==> src/rtl/encoder_pkg.sv <==
// rtl/encoder_pkg.sv - shared widths, state type and bit helper for the 16-to-4 sequential encoder
package encoder_pkg;

  localparam int CODE_W = 4;
  localparam int N      = 1 << CODE_W;

  typedef enum logic [1:0] {
    IDLE = 2'd0,
    SCAN = 2'd1,
    FIN  = 2'd2
  } state_t;

  // Clears the lowest set bit; zero result on a nonzero input means it was one-hot.
  function automatic logic [N-1:0] clear_lowest(input logic [N-1:0] v);
    return v & (v - {{(N-1){1'b0}}, 1'b1});
  endfunction

endpackage

==> src/rtl/encoder_16x4_seq_if.sv <==
// rtl/encoder_16x4_seq_if.sv - request load and code handshake bundle of the sequential encoder
interface encoder_16x4_seq_if;
  import encoder_pkg::*;

  logic              load;
  logic [N-1:0]      d_in;
  logic              busy;
  logic              valid;
  logic              ready;
  logic [CODE_W-1:0] code;
  logic              last;
  logic              done;

  modport master (
    output load, d_in, ready,
    input  busy, valid, code, last, done
  );

  modport slave (
    input  load, d_in, ready,
    output busy, valid, code, last, done
  );

endinterface

==> src/rtl/prio_enc_16x4.sv <==
// rtl/prio_enc_16x4.sv - combinational lowest-set-bit encoder with any and one_hot flags
module prio_enc_16x4
  import encoder_pkg::*;
(
  input  logic [N-1:0]      vec,
  output logic [CODE_W-1:0] idx,
  output logic              any,
  output logic              one_hot
);

  // Scan from the top down so the lowest set bit is the final assignment.
  always_comb begin
    idx = '0;
    for (int i = N - 1; i >= 0; i--) begin
      if (vec[i]) idx = CODE_W'(i);
    end
  end

  assign any     = |vec;
  assign one_hot = any && (clear_lowest(vec) == '0);

endmodule

==> src/rtl/encoder_16x4_seq.sv <==
// rtl/encoder_16x4_seq.sv - latches a request vector and emits each set index, lowest first, one per handshake
module encoder_16x4_seq
  import encoder_pkg::*;
(
  input  logic               clk,
  input  logic               rst,
  encoder_16x4_seq_if.slave  bus
);

  state_t            state;
  logic [N-1:0]      pending;
  logic [CODE_W-1:0] low_idx;
  logic              any_set;
  logic              single;

  prio_enc_16x4 u_prio (
    .vec     (pending),
    .idx     (low_idx),
    .any     (any_set),
    .one_hot (single)
  );

  always_ff @(posedge clk or posedge rst) begin
    if (rst) begin
      state   <= IDLE;
      pending <= '0;
    end else begin
      case (state)
        IDLE: begin
          if (bus.load) begin
            pending <= bus.d_in;
            state   <= SCAN;
          end
        end
        SCAN: begin
          // A zero vector still passes through FIN so every accepted load ends with done.
          if (!any_set) begin
            state <= FIN;
          end else if (bus.ready) begin
            pending <= clear_lowest(pending);
            if (single) state <= FIN;
          end
        end
        FIN:     state <= IDLE;
        default: state <= IDLE;
      endcase
    end
  end

  assign bus.busy  = (state != IDLE);
  assign bus.valid = (state == SCAN) && any_set;
  assign bus.code  = bus.valid ? low_idx : '0;
  assign bus.last  = bus.valid && single;
  assign bus.done  = (state == FIN);

endmodule

==> src/flat_wrapper.sv <==
// flat-port wrapper written by rule: the top's interface ports become plain ports
module encoder_16x4_seq_flat import encoder_pkg::*;
  (clk, rst, bus_load, bus_d_in, bus_ready, bus_busy, bus_valid, bus_code, bus_last, bus_done);
  encoder_16x4_seq_if bus_i ();
  input  logic clk;
  input  logic rst;
  input wire logic [$bits(bus_i.load)-1:0] bus_load;
  input wire logic [$bits(bus_i.d_in)-1:0] bus_d_in;
  input wire logic [$bits(bus_i.ready)-1:0] bus_ready;
  output wire logic [$bits(bus_i.busy)-1:0] bus_busy;
  output wire logic [$bits(bus_i.valid)-1:0] bus_valid;
  output wire logic [$bits(bus_i.code)-1:0] bus_code;
  output wire logic [$bits(bus_i.last)-1:0] bus_last;
  output wire logic [$bits(bus_i.done)-1:0] bus_done;
  assign bus_i.load = bus_load;
  assign bus_i.d_in = bus_d_in;
  assign bus_i.ready = bus_ready;
  assign bus_busy = bus_i.busy;
  assign bus_valid = bus_i.valid;
  assign bus_code = bus_i.code;
  assign bus_last = bus_i.last;
  assign bus_done = bus_i.done;
  encoder_16x4_seq u_core (.clk(clk), .rst(rst), .bus(bus_i));
endmodule
==> config.mk <==
export PLATFORM = ihp-sg13g2
export DESIGN_NAME = encoder_16x4_seq_flat
export DESIGN_NICKNAME = d
export VERILOG_FILES = /design/src/rtl/encoder_pkg.sv /design/src/rtl/encoder_16x4_seq_if.sv /design/src/rtl/prio_enc_16x4.sv /design/src/rtl/encoder_16x4_seq.sv /design/src/flat_wrapper.sv
export SDC_FILE = /design/constraint.sdc
export NUM_CORES = 1
export LEC_CHECK = 0
export ABC_AREA = 1
export BUFFER_PORTS_ARGS = -buffer_cell sg13g2_buf_2
export CELL_PAD_IN_SITES_DETAIL_PLACEMENT = 2
export CELL_PAD_IN_SITES_GLOBAL_PLACEMENT = 2
export CORE_AREA = 20 20 110 113
export CTS_BUF_LIST = sg13g2_buf_2
export DETAILED_ROUTE_END_ITERATION = 6
export DIE_AREA = 0 0 130 133
export GPL_TIMING_DRIVEN = 0
export MAX_ROUTING_LAYER = Metal4
export PLACE_DENSITY_LB_ADDON = 0.1
export SLEW_MARGIN = 20
export SYNTH_ARGS = -nofsm -noshare
export SYNTH_HDL_FRONTEND = slang
export SYNTH_HIERARCHICAL = 1
export SYNTH_SLANG_ARGS = --single-unit
==> constraint.sdc <==
create_clock -name clk -period 1.26 [get_ports clk]
set_input_delay 0.189 -clock clk [delete_from_list [all_inputs] [get_ports clk]]
set_output_delay 0.189 -clock clk [all_outputs]
set_load 0.05 [all_outputs]
Word-level counts from Yosys, hierarchy flattened
Cells that the tools add are included.
Widths: inputs -> output; s select.
{"block": "totals", "latch_bits": 0, "n_memories": 0, "word_cells": 47, "inputBits": 20, "mem_bits_rw": 0, "register_bits": 18, "mem_bits_ro": 0, "output_inout_bits": 8}
{"block": "op_classes", "n_shift": 0, "n_eq_ne": 7, "reduce_logical": 10, "mul": 0, "div_mod_pow": 0, "addsub": 1, "order_cmp": 0, "n_mux": 26, "bitwise": 1}
{"op": "$mux 4", "count": 17}
{"op": "$mux 16", "count": 3}
{"op": "$pmux 16 s2", "count": 1}
{"op": "$and 16x16->16", "count": 1}
{"op": "$logic_not 16->1", "count": 1}
{"op": "$reduce_or 16->1", "count": 1}
{"op": "$sub 16x1->16 const B", "count": 1}
{"op": "$mux 2", "count": 4}
{"op": "$ne 3x3->1 const B", "count": 2}
{"op": "$ne 2x2->1 const B", "count": 2}
{"op": "$pmux 2 s2", "count": 1}
{"op": "$reduce_and 4->1", "count": 1}
{"op": "$reduce_bool 2->1", "count": 2}
{"op": "$logic_and 1x1->1", "count": 3}
{"op": "$reduce_and 3->1", "count": 1}
{"op": "$eq 2x1->1 const B", "count": 1}
{"op": "$eq 2x2->1 const B", "count": 1}
{"op": "$logic_not 2->1", "count": 1}
{"op": "$ne 2x1->1 const B", "count": 1}

Longest topological paths before layout
Gate-level depths: netlist (run 1).
{"block": "depth", "word_depth": 17, "ltp_mapped": 16, "ltp_nobuf": 16}

Hierarchy
Netlist (run 1), hierarchy kept.
{"mod": "encoder_16x4_seq", "area_per_inst_um2": 1807.1, "seq_area_each_um2": 881.8, "cells_per_inst": 129, "n_inst": 1}
{"mod": "prio_enc_16x4", "area_per_inst_um2": 606.0, "seq_area_each_um2": 0.0, "cells_per_inst": 72, "n_inst": 1}

Worst setup path after synthesis (run 1)
Ideal clock, no wire load.
{"block": "synth_timing", "path_type": "register to register", "startpoint": "register u_core.pending[14]", "endpoint": "register u_core.pending[9]", "t_required_ps": 1132, "slack_ps": -183, "path_buffers": 1, "synth_period_minus_slack_ps": 1443, "stages_incl_launch_ff": 12, "arrival_ps": 1315, "setup_ps": 128, "cell_sequence": "dfrbpq_1 -> nor3_1 -> nand2_1 -> nor2_1 -> nand2_1 -> nand2_2 -> inv_1 -> a21oi_1 -> buf_1 -> a21oi_1 -> nand2b_1 -> o21ai_1"}
{"block": "synth_via", "elab_chain_cells": 3}
{"item": "from (decl)", "line_no": "encoder_16x4_seq.sv:11", "source": "logic [N-1:0] pending;"}
{"item": "from (signal assigned)", "line_no": "encoder_16x4_seq.sv:31", "source": "pending <= bus.d_in;"}
{"item": "from (signal assigned)", "line_no": "encoder_16x4_seq.sv:40", "source": "pending <= clear_lowest(pending);"}
{"item": "$reduce_or 16->1", "line_no": "prio_enc_16x4.sv:19", "source": "assign any = |vec;"}
{"item": "net u_core.any_set", "line_no": "encoder_16x4_seq.sv:13", "source": "logic any_set;"}
{"item": "$ne 2x1->1 (no source line)"}
{"item": "$reduce_and 4->1 (no source line)"}
The timed path passes the listed nets, and every way through them passes these cells.
A chain may end at the register's enable or synchronous reset.

Final worst setup path (run 1)
{"block": "layout_timing", "startpoint": "register u_core.pending[4]", "endpoint": "output bus_last"}
{"block": "layout_via", "elab_chain_cells": 5, "elab_cells_between_ends": 7, "classes_between": "add/sub (1); bitwise (1); reduce/logical (5)"}
{"item": "$sub 16x1->16", "line_no": "encoder_pkg.sv:15", "source": "return v & (v - {{(N-1){1'b0}}, 1'b1});"}
{"item": "$and 16x16->16", "line_no": "encoder_pkg.sv:15"}
{"item": "$logic_not 16->1", "line_no": "prio_enc_16x4.sv:20", "source": "assign one_hot = any && (clear_lowest(vec) == '0);"}
{"item": "$logic_and 1x1->1 *", "line_no": "prio_enc_16x4.sv:20"}
{"item": "net u_core.single", "line_no": "encoder_16x4_seq.sv:14", "source": "logic single;"}
{"item": "$logic_and 1x1->1 *", "line_no": "encoder_16x4_seq.sv:53", "source": "assign bus.last = bus.valid && single;"}
{"item": "to (decl)", "line_no": "flat_wrapper.sv:13", "source": "output wire logic [$bits(bus_i.last)-1:0] bus_last;"}
The timed path passes the listed nets; every way through them passes the cells marked *.

==> key figures, run 1 <==
Critical path
  • R2r endpoint: u_core/pending[14]$_DFFE_PP0P_
  • CP delay by family, top: simple AND/OR/NAND/NOR gates
  • CP max stage delay: 0.22 ns
  • Highest-delay cell along the critical path: dfrbpq_2
  • WS Path Type: register to output pin
  • Crit path max fanout: 4
  • FF-to-FF Start: u_core/pending[0]$_DFFE_PP0P_
  • CP cell instances: nor2_2 > and2_2 > nand2_2 > buf_2 > o21ai_1 > nand3_1 > nor2_2 > nor2b_2 > buf_8
  • Crit start category: register
  • WP buf/inv: 2
  • R2R Setup Slk: -0.25 ns
  • Critical Path RT: 1.07 ns
  • Most used cell, CP: nor2_2
  • Worst path arrival time: 1.35 ns
  • Reg2reg path depth: 11
  • Crit path capture type: output pin

Synthesis
  • Avg Cell Area, Syn: 12.0 um2
  • Biggest area consumer among synthesized cells: dfrbpq_1
  • Yosys reg bits: 18
  • Commonest cells post-synth: inv_1, nand2_1, a21oi_1, o21ai_1, dfrbpq_1
  • Post-Syn Nets: 221
  • Mapped Cells: 201
  • Top_reg_cell synth: dfrbpq_1
  • Synth top area cells: dfrbpq_1, nand2_1, a21oi_1
  • Library cells used by synthesis: 25
  • Post-synthesis sequential area ratio: 36.5%
  • Synth top area share: 36.5%
  • Top-count cell post-synth: inv_1
  • Ys Warns: 5
  • Synthesized cell area: 2410 um2

STA
  • Worst hold slack: 0.147 ns
  • Worst slew margin: 89.6%
  • Max-slew violation count: 0
  • Final WS setup: -0.283 ns
  • Final hold vios: 0
  • Final setup vio count: 24
  • Worst slew pin tran: 0.261 ns
  • RSZ-0062 raised after global routing: true
  • Setup TNS: -4.01 ns
  • Period utilisation layout: 122%
  • Clock skew: 0.0103 ns
  • Max-fanout violation count: 0
  • Minimum clock period: 1.54 ns
  • Fmax: 0.648 GHz

Clocking
  • Sink Count: 18
  • Cts hold-fix bufs: 0
  • Worst-path clk slew: 0.07 ns
  • TritonCTS buffer count: 5
  • Root Driver: buf_2
  • Worst skew pair latency: 0.21 ns
  • CTS tree: built
  • Clk buf depth: 2
  • H-tree depth: 2

Pwr
  • Leak pwr: 274 nW
  • VDD IR max: 0.0105 V
  • Comb pwr share: 64.1%
  • Sequential power share: 30.6%
  • P_sw: 1.86 mW
  • Switching Share: 41.5%
  • Pwr/cell area: 1200 nW/um2
  • Internal: 2.63 mW
  • Clock power frac: 5.4%

Final layout
  • Final std cells w/o fill: 300
  • Layout area overhead: 55.0%
  • # diodes: 0
  • Share of cells above drive strength 1: 44.3%
  • Fin util: 47.9%
  • # fillers: 541
  • Nets: 320

Placed design
  • Buffers added on ports: 27
  • Dpl hpwl: 5.51 mm
  • Placed insts: 237
  • GPL Wtd Cong: 0.615

Global route
  • Vias in the first global route: 1,770
  • Initial antenna violation count: 0
  • First-pass GRT wire length: 12.3 mm
  • Grt ovf: 0
  • GRT Overall Usage: 8.99%
  • Largest net degree at the start of global routing: 9

Job
  • Max cap viols: 0

Floorplan
  • Starting density of the core: 30.9%
  • Well-Tap Cells: 0
  • Core Region: 7800 um2
  • Die X: 130 um
  • Die ar.: 17,300 um2
  • I/O Pins: 28
  • Die height: 133 um
  • Rows: 23

Worst hold path
  • Min-delay src: bus_d_in[3]
  • Hold Path Class: input pin to register
  • Hold EP: u_core/pending[3]$_DFFE_PP0P_
  • Hold Crit Depth: 3

Route
  • Routed Antenna Nets: 0
  • Drt pass-1 iters: 4
  • Vias: 1,686
  • WL/cell: 28.1 um
  • # DRC: 0
  • DRT iter0 DRCs: 129
  • Via density: 5.62
  • Total Routed Length: 8.44 mm

Outcome
  • Status: finished with violations
  • Failing checks: negative setup slack
[layout by cell type (no fill, tap or decap), drive strengths merged]
master  synthesis  layout
or2             1       1
nand3b          1       1
nand3          12      12
nor3            5       5
nor2b           8       8
inv            35      37
nand4           1       1
a22oi           2       2
a221oi          2       2
nand2          38      38
a21oi          23      23
dfrbpq         18      18
nor2           21      21
buf             6     103
and2            2       2
nand2b          5       5
o21ai          21      21
[per-stage QoR]
| stage | setup WS, ns | power, mW | area, um2 |
|---|---|---|---|
| floorplan | -0.0521 | 2.54 | 2430 |
| global placement | -0.272 | 2.93 | 2670 |
| detailed placement | -0.493 | 3.10 | 2740 |
| CTS | -0.208 | 3.88 | 3350 |
| global route | -0.400 | 4.77 | 3740 |
| finish | -0.283 | 4.49 | 3740 |
[metal layers]
layer | vias to the layer above | GRT usage [%] | wire length (um)
Metal1 | 858 | - | -
Metal2 | 803 | 18.0 | 5150
Metal3 | 25 | 8.98 | 3220
Metal4 | 0 | 0 | 75
Metal5 | - | - | 0
[tightest hold or removal path, stage by stage]
cell,delay (ns)
buf_2,0.06
nand3_1,0.04
o21ai_1,0.04
[cell families after synthesis]
kind of cell           share of synthesized area (%)
AOI/OAI and AO/OA                               19.1
buffers and inverters                           10.0
and+or+nand+nor                                 34.4
DFF                                             36.5
[state kept, by name (all words and copies together), names as in the netlist]
register        cells
u_core/pending     16
u_core/state        2
[final cells by class]
cell class | count | area [um2] | area share (%)
Timing Repair Buffer | 92 | 1050 | 28.0
Sequential cell | 18 | 909 | 24.3
Buffer | 6 | 92.5 | 2.47
Multi-Input combinational cell | 142 | 1430 | 38.2
Inverter | 35 | 207 | 5.53
Clock inverter | 2 | 10.9 | 0.291
Clock buffer | 5 | 45.4 | 1.21
[power groups by stage]
stage	Sequential [mW]	Clock [mW]	Combinational, mW
after floorplan	1.31	0	1.23
after global placement	1.37	0	1.56
after detailed placement	1.39	0	1.71
after CTS	1.37	0.235	2.28
after global routing	1.40	0.269	3.10
final	1.37	0.240	2.88
[worst max-delay path by stage]
stage | cells after the start | end | from | slack, ns
2_1_floorplan | 11 | u_core/pending[9]$_DFFE_PP0P_ | u_core/pending[14]$_DFFE_PP0P_ | -0.05
3_3_place_gp | 11 | u_core/pending[9]$_DFFE_PP0P_ | u_core/pending[14]$_DFFE_PP0P_ | -0.27
3_5_place_dp | 12 | u_core/pending[9]$_DFFE_PP0P_ | u_core/pending[14]$_DFFE_PP0P_ | -0.49
4_1_cts | 17 | bus_code[0] | u_core/pending[14]$_DFFE_PP0P_ | -0.21
5_1_grt | 17 | bus_code[0] | u_core/pending[15]$_DFFE_PP0P_ | -0.40
6_report | 9 | bus_last | u_core/pending[4]$_DFFE_PP0P_ | -0.28
[repair_timing]
item	4_1_cts	5_1_grt
resized for setup	62	40
pin swaps	11	24
setup buffers	42	23
setup endpoints to repair	23	24
cloned	0	0
Note: power is estimated with default switching activity, not from simulation.
==> run 2, diff against run 1 <==
ABC_AREA = 0   (was 1)
CORE_AREA = 20 20 106 109   (was 20 20 110 113)
DIE_AREA = 0 0 126 129   (was 0 0 130 133)
SETUP_SLACK_MARGIN = 0.3   (was default)
SKIP_CTS_REPAIR_TIMING = 1   (was default)
==> run 2 against run 1 <==
The run still ends with negative setup slack unresolved. Sequential share of layout area grew 3.2 points. Global-route usage shrank 1.2 points. Clock-buffer cell count is the same. Utilization shrank 1.6 points. Maximum frequency shrank 4.8%. Non-clock buffer count shrank 22. Clock power is essentially flat. Sequential power shrank 7%. Synthesized cell count shrank 15%. Register-to-register slack lost 0.05 ns. Highest routed layer unchanged.
==> key figures, run 2 <==
STA
  • Max-slew violation count: 0
  • RSZ-0062 raised after global routing: true
  • Worst hold slack: 0.147 ns
  • Clock skew: 0.0111 ns
  • Max-fanout violation count: 0
  • Final WS setup: -0.360 ns
  • Fmax: 0.617 GHz
  • Worst slew pin tran: 0.429 ns
  • Minimum clock period: 1.62 ns
  • Period utilisation layout: 129%
  • Worst slew margin: 82.9%
  • Final hold vios: 0
  • Final setup vio count: 24

Final layout
  • Regs by FF count: u_core/pending x16, u_core/state x2
  • Area of the multi-input gates: 1370 um2
  • Final std cells w/o fill: 247
  • Commonest non-fill, non-tap cell in the layout: buf_2
  • Share of cells above drive strength 1: 36.4%
  • Nets: 267
  • Reg area: 905 um2
  • Layout area overhead: 44.3%
  • Biggest register: u_core/pending
  • # fillers: 495
  • # diodes: 0
  • Most frequent cells in the layout: buf_2, buf_1, nand2_1
  • Design area: 3290 um2
  • Max reg flops: 16

Critical path
  • CP cell instances: buf_8 > nor4_2 > buf_1 > a21o_1 > nand4_1 > nor4_2 > and2_2 > buf_8
  • Critical Path RT: 1.07 ns
  • WP buf/inv: 3
  • WS Path Type: register to output pin
  • Crit start category: register
  • Highest-delay cell along the critical path: dfrbpq_2
  • CP Launch Point: u_core/pending[4]$_DFFE_PP0P_
  • Worst path arrival time: 1.43 ns
  • CP max stage delay: 0.21 ns
  • Crit path max fanout: 3
  • Crit path capture type: output pin
  • FF-to-FF Start: u_core/pending[4]$_DFFE_PP0P_
  • CP delay by family, top: simple AND/OR/NAND/NOR gates

Worst hold path
  • Hold Path Class: input pin to register
  • Min-delay src: bus_d_in[1]

Placed design
  • Placed insts: 208
  • Post-DP Area: 2650 um2
  • Buffers added on ports: 27
  • GPL Wtd Cong: 0.589
  • Dpl hpwl: 4.91 mm

Global route
  • Grt ovf: 0
  • Vias in the first global route: 1,464
  • Metal2 Use GR: 14.6%
  • Metal4 Use GR: 0%
  • Initial antenna violation count: 0
  • Metal3 usage: 8.48%
  • First-pass GRT wire length: 9.87 mm
  • GRT Overall Usage: 7.79%
  • Largest net degree at the start of global routing: 9
  • Most Crowded Layer GR: Metal2

Pwr
  • VDD IR max: 0.0215 V
  • Pwr/cell area: 1160 nW/um2
  • Leak pwr: 253 nW

Route
  • WL/cell: 29.4 um
  • DRT iter0 DRCs: 62
  • Total Routed Length: 7.26 mm
  • Routed Antenna Nets: 0
  • Drt pass-1 iters: 6
  • Vias: 1,503
  • Metal2 WL: 4.19 mm
  • # DRC: 0
  • Metal4 wire len: 165 um
  • Metal3 WL: 2.91 mm
  • Via density: 6.09

Clocking
  • CTS tree: built
  • Worst-path clk slew: 0.07 ns
  • Sink Count: 18
  • Root Driver: buf_2
  • Clk buf depth: 2
  • TritonCTS buffer count: 5
  • H-tree depth: 2
  • Worst skew pair latency: 0.20 ns

Floorplan
  • Die X: 126 um
  • Die height: 129 um
  • I/O Pins: 28
  • Rows: 22
  • Die ar.: 16,300 um2
  • Well-Tap Cells: 0
  • Core Region: 7110 um2
  • Starting density of the core: 32.1%

Job
  • Max cap viols: 0

Synthesis
  • Library cells used by synthesis: 23
  • Ys Warns: 5
  • Post-Syn Nets: 190
  • Synth top area cells: dfrbpq_1, nand2_1, a21oi_1
  • Mapped Cells: 170
  • Top-count cell post-synth: nand2_1
  • Synth top area share: 38.6%
  • Avg Cell Area, Syn: 13.4 um2
  • Yosys reg bits: 18
  • Post-synthesis sequential area ratio: 38.6%
  • Top_reg_cell synth: dfrbpq_1
  • Synthesized cell area: 2280 um2
  • Commonest cells post-synth: nand2_1, dfrbpq_1, a21oi_1, o21ai_1, nor2_1
  • Biggest area consumer among synthesized cells: dfrbpq_1

Outcome
  • Failing checks: negative setup slack
  • Status: finished with violations
[run 2: cell count changes after synthesis, moves of 7 or more]
cell     before  now
nor2_2        7    0
inv_1        32    9
nand2_2       8    0
nand3_1      12    4
and2_1        2    9
a22oi_1       2   10
[run 2: worst paths after layout]
kind | slack (ns) | cells past startpoint | to
setup / recovery | -0.36 | 8 | bus_last
hold / removal | 0.15 | 3 | u_core/pending[1]$_DFFE_PP0P_
setup reg to reg | -0.30 | 12 | u_core/pending[8]$_DFFE_PP0P_
hold reg to reg | 0.33 | 2 | u_core/pending[15]$_DFFE_PP0P_
max in group asynchronous | 0.40 | 4 | u_core/pending[0]$_DFFE_PP0P_
min in group asynchronous | 0.31 | 2 | u_core/state[1]$_DFFE_PP0P_
[run 2: power by group]
| part | internal, mW | switching [mW] |
|---|---|---|
| logic | 1.09 | 1.23 |
| clock network | 0.0843 | 0.152 |
| registers | 1.08 | 0.191 |
[run 2: kinds of logic after synthesis]
logic type | count (synthesis) | share of synthesized area [%]
XOR/XNOR | 1 | 0.636
AND/OR/NAND/NOR | 88 | 35.9
flip-flops | 18 | 38.6
AO/OA/AOI/OAI | 48 | 20.5
buffers and inverters | 15 | 4.29
[run 2: routing by layer]
metal,vias to the layer above,share of wire [%]
Metal5,-,0
Metal4,0,2.3
Metal3,27,40
Metal2,713,58
Metal1,763,-
[run 2: final cells by class]
type / count / share of cell area, %
multi-input cells: 137 / 41.7
flip-flops and latches: 18 / 27.5
repair buffers: 70 / 24.0
inverters: 9 / 1.49
clock buffers: 5 / 1.38
clock inverters: 2 / 0.331
plain buffers: 6 / 3.58
[run 2: per-stage QoR]
stage,power [mW],utilization (%),worst slack [ns],setup TNS (ns)
detailed placement,2.88,37.4,-0.576,-8.24
global route,4.04,46.3,-0.428,-8.03
finish,3.82,46.3,-0.360,-6.09
CTS,3.11,38.2,-0.597,-10.20
floorplan,2.39,-,0.00499,0
global placement,2.77,36.2,-0.229,-3.81
[run 2: worst register-to-register path, delay by kind of cell (launching register included)]
family / cells / stage delay [ns]
flops: 1 / 0.21
buf+inv: 6 / 0.62
simple gates: 3 / 0.40
compound gates: 3 / 0.22
==> run 3, diff against run 2 <==
RECOVER_POWER = 50   (was default)
TNS_END_PERCENT = 5   (was default)
==> run 3 against run 2 <==
The flow still finishes with violations (negative setup slack). Maximum frequency decreased by 0.70%. Sequential power about the same. Non-clock buffer count decreased by 19. Die area unchanged. Register-to-register slack improved by 0.12 ns. Cell count decreased by 7.7%. Critical path depth unchanged. Final area decreased by 8.5%.
==> key figures, run 3 (synthesized netlist as in run 2, its figures left out) <==
Outcome
  • Status: finished with violations
  • Failing checks: negative setup slack

Floorplan
  • Well-Tap Cells: 0
  • Starting density of the core: 32.1%
  • Rows: 22
  • Die X: 126 um
  • Die height: 129 um
  • Core Region: 7110 um2
  • I/O Pins: 28
  • Die ar.: 16,300 um2

Final layout
  • Regs by FF count: u_core/pending x16, u_core/state x2
  • Final std cells w/o fill: 228
  • Layout area overhead: 32.0%
  • Most frequent cells in the layout: buf_2, nand2_1, a21oi_1, o21ai_1, buf_1
  • Nets: 248
  • # diodes: 0
  • Max reg flops: 16
  • Biggest register: u_core/pending
  • Commonest non-fill, non-tap cell in the layout: buf_2
  • Fin util: 42.4%
  • Share of cells above drive strength 1: 31.1%

Clocking
  • Clk buf depth: 2
  • H-tree depth: 2
  • Sink Count: 18
  • TritonCTS buffer count: 5
  • CTS tree: built
  • Worst skew pair latency: 0.20 ns
  • Worst-path clk slew: 0.07 ns
  • Root Driver: buf_2

STA
  • Max-fanout violation count: 0
  • Final WS setup: -0.371 ns
  • Worst hold slack: 0.150 ns
  • Max-slew violation count: 0
  • RSZ-0062 raised after global routing: true
  • Worst slew margin: 86.5%
  • Worst slew pin tran: 0.339 ns
  • Period utilisation layout: 129%
  • Setup TNS: -3.24 ns
  • Clock skew: 0.00956 ns
  • Fmax: 0.613 GHz
  • Final setup vio count: 23
  • Final hold vios: 0
  • Minimum clock period: 1.63 ns

Route
  • Routed Antenna Nets: 0
  • Vias: 1,394
  • # DRC: 0
  • Drt pass-1 iters: 4
  • DRT iter0 DRCs: 48
  • Total Routed Length: 6.54 mm
  • Via density: 6.11
  • WL/cell: 28.7 um

Placed design
  • Placed insts: 208
  • Dpl hpwl: 4.97 mm
  • Buffers added on ports: 27
  • GPL Wtd Cong: 0.588

Critical path
  • Crit path max fanout: 5
  • CP max stage delay: 0.22 ns
  • Crit start category: register
  • Worst path arrival time: 1.44 ns
  • Reg2reg path depth: 10
  • Critical Path RT: 1.07 ns
  • CP cell instances: buf_8 > nor4_2 > buf_1 > a21o_1 > nand4_1 > nor4_2 > and2_2 > buf_8
  • Highest-delay cell along the critical path: nor4_2
  • CP Launch Point: u_core/pending[4]$_DFFE_PP0P_
  • Crit path capture type: output pin
  • FF-to-FF Start: u_core/pending[4]$_DFFE_PP0P_
  • WS Path Type: register to output pin

Pwr
  • P_sw: 1.45 mW
  • Clock power frac: 6.3%
  • Switching Share: 40.7%
  • Leak pwr: 268 nW
  • Comb pwr share: 58.1%
  • Sequential power share: 35.6%
  • Internal: 2.11 mW
  • Tot Pwr: 3.55 mW
  • Pwr/cell area: 1180 nW/um2
  • VDD IR max: 0.0108 V

Global route
  • Largest net degree at the start of global routing: 9
  • Initial antenna violation count: 0
  • Vias in the first global route: 1,437
  • First-pass GRT wire length: 9.78 mm
  • Grt ovf: 0
  • GRT Overall Usage: 7.66%

Worst hold path
  • Min-delay src: bus_d_in[7]
  • Hold Crit Depth: 3
  • Hold Path Class: input pin to register

Job
  • Max cap viols: 0
==> run 3: layout make-up <==
class / instances / area (um2)
Buffer: 6 / 87.1
Clock buffer: 5 / 45.4
Sequential cell: 18 / 900
Multi-Input combinational cell: 137 / 1320
Inverter: 9 / 49.0
Fill cell: 495 / 4090
Clock inverter: 2 / 10.9
Timing Repair Buffer: 51 / 599
==> run 3: per-stage QoR <==
stage	worst slack, ns	instance area (um2)
2_1_floorplan	0.00351	2310
3_3_place_gp	-0.225	2560
3_5_place_dp	-0.543	2640
4_1_cts	-0.560	2690
5_1_grt	-0.454	3010
6_report	-0.371	3010
==> run 3: routing by layer <==
layer	up-vias	routed length [um]	GRT usage, %
Metal1	725	-	-
Metal2	652	3810	14.7
Metal3	17	2650	8.13
Metal4	0	75	0
Metal5	-	0	-
==> run 3: final timing paths <==
path | endpoint | slack [ns]
worst max-delay path | bus_last | -0.37
max in group asynchronous | u_core/pending[0]$_DFFE_PP0P_ | 0.39
min in group asynchronous | u_core/pending[15]$_DFFE_PP0P_ | 0.32
worst min register to register | u_core/pending[15]$_DFFE_PP0P_ | 0.33
worst min-delay path | u_core/pending[7]$_DFFE_PP0P_ | 0.15
worst max register to register | u_core/pending[9]$_DFFE_PP0P_ | -0.18
==> run 3: power groups by stage <==
| stage | Clock [mW] | Sequential, mW | Combinational, mW |
|---|---|---|---|
| 4_1_cts | 0.232 | 1.24 | 1.61 |
| 3_5_place_dp | 0 | 1.26 | 1.60 |
| 2_1_floorplan | 0 | 1.24 | 1.14 |
| 5_1_grt | 0.254 | 1.29 | 2.22 |
| 6_report | 0.225 | 1.26 | 2.06 |
| 3_3_place_gp | 0 | 1.31 | 1.45 |
==> run 3: critical path: cells and delay by family (launching register included) <==
family	cells	cell delay [ns]
flip-flops	1	0.21
buffers and inverters	3	0.30
AND/OR/NAND/NOR	4	0.67
AO/OA/AOI/OAI	1	0.08
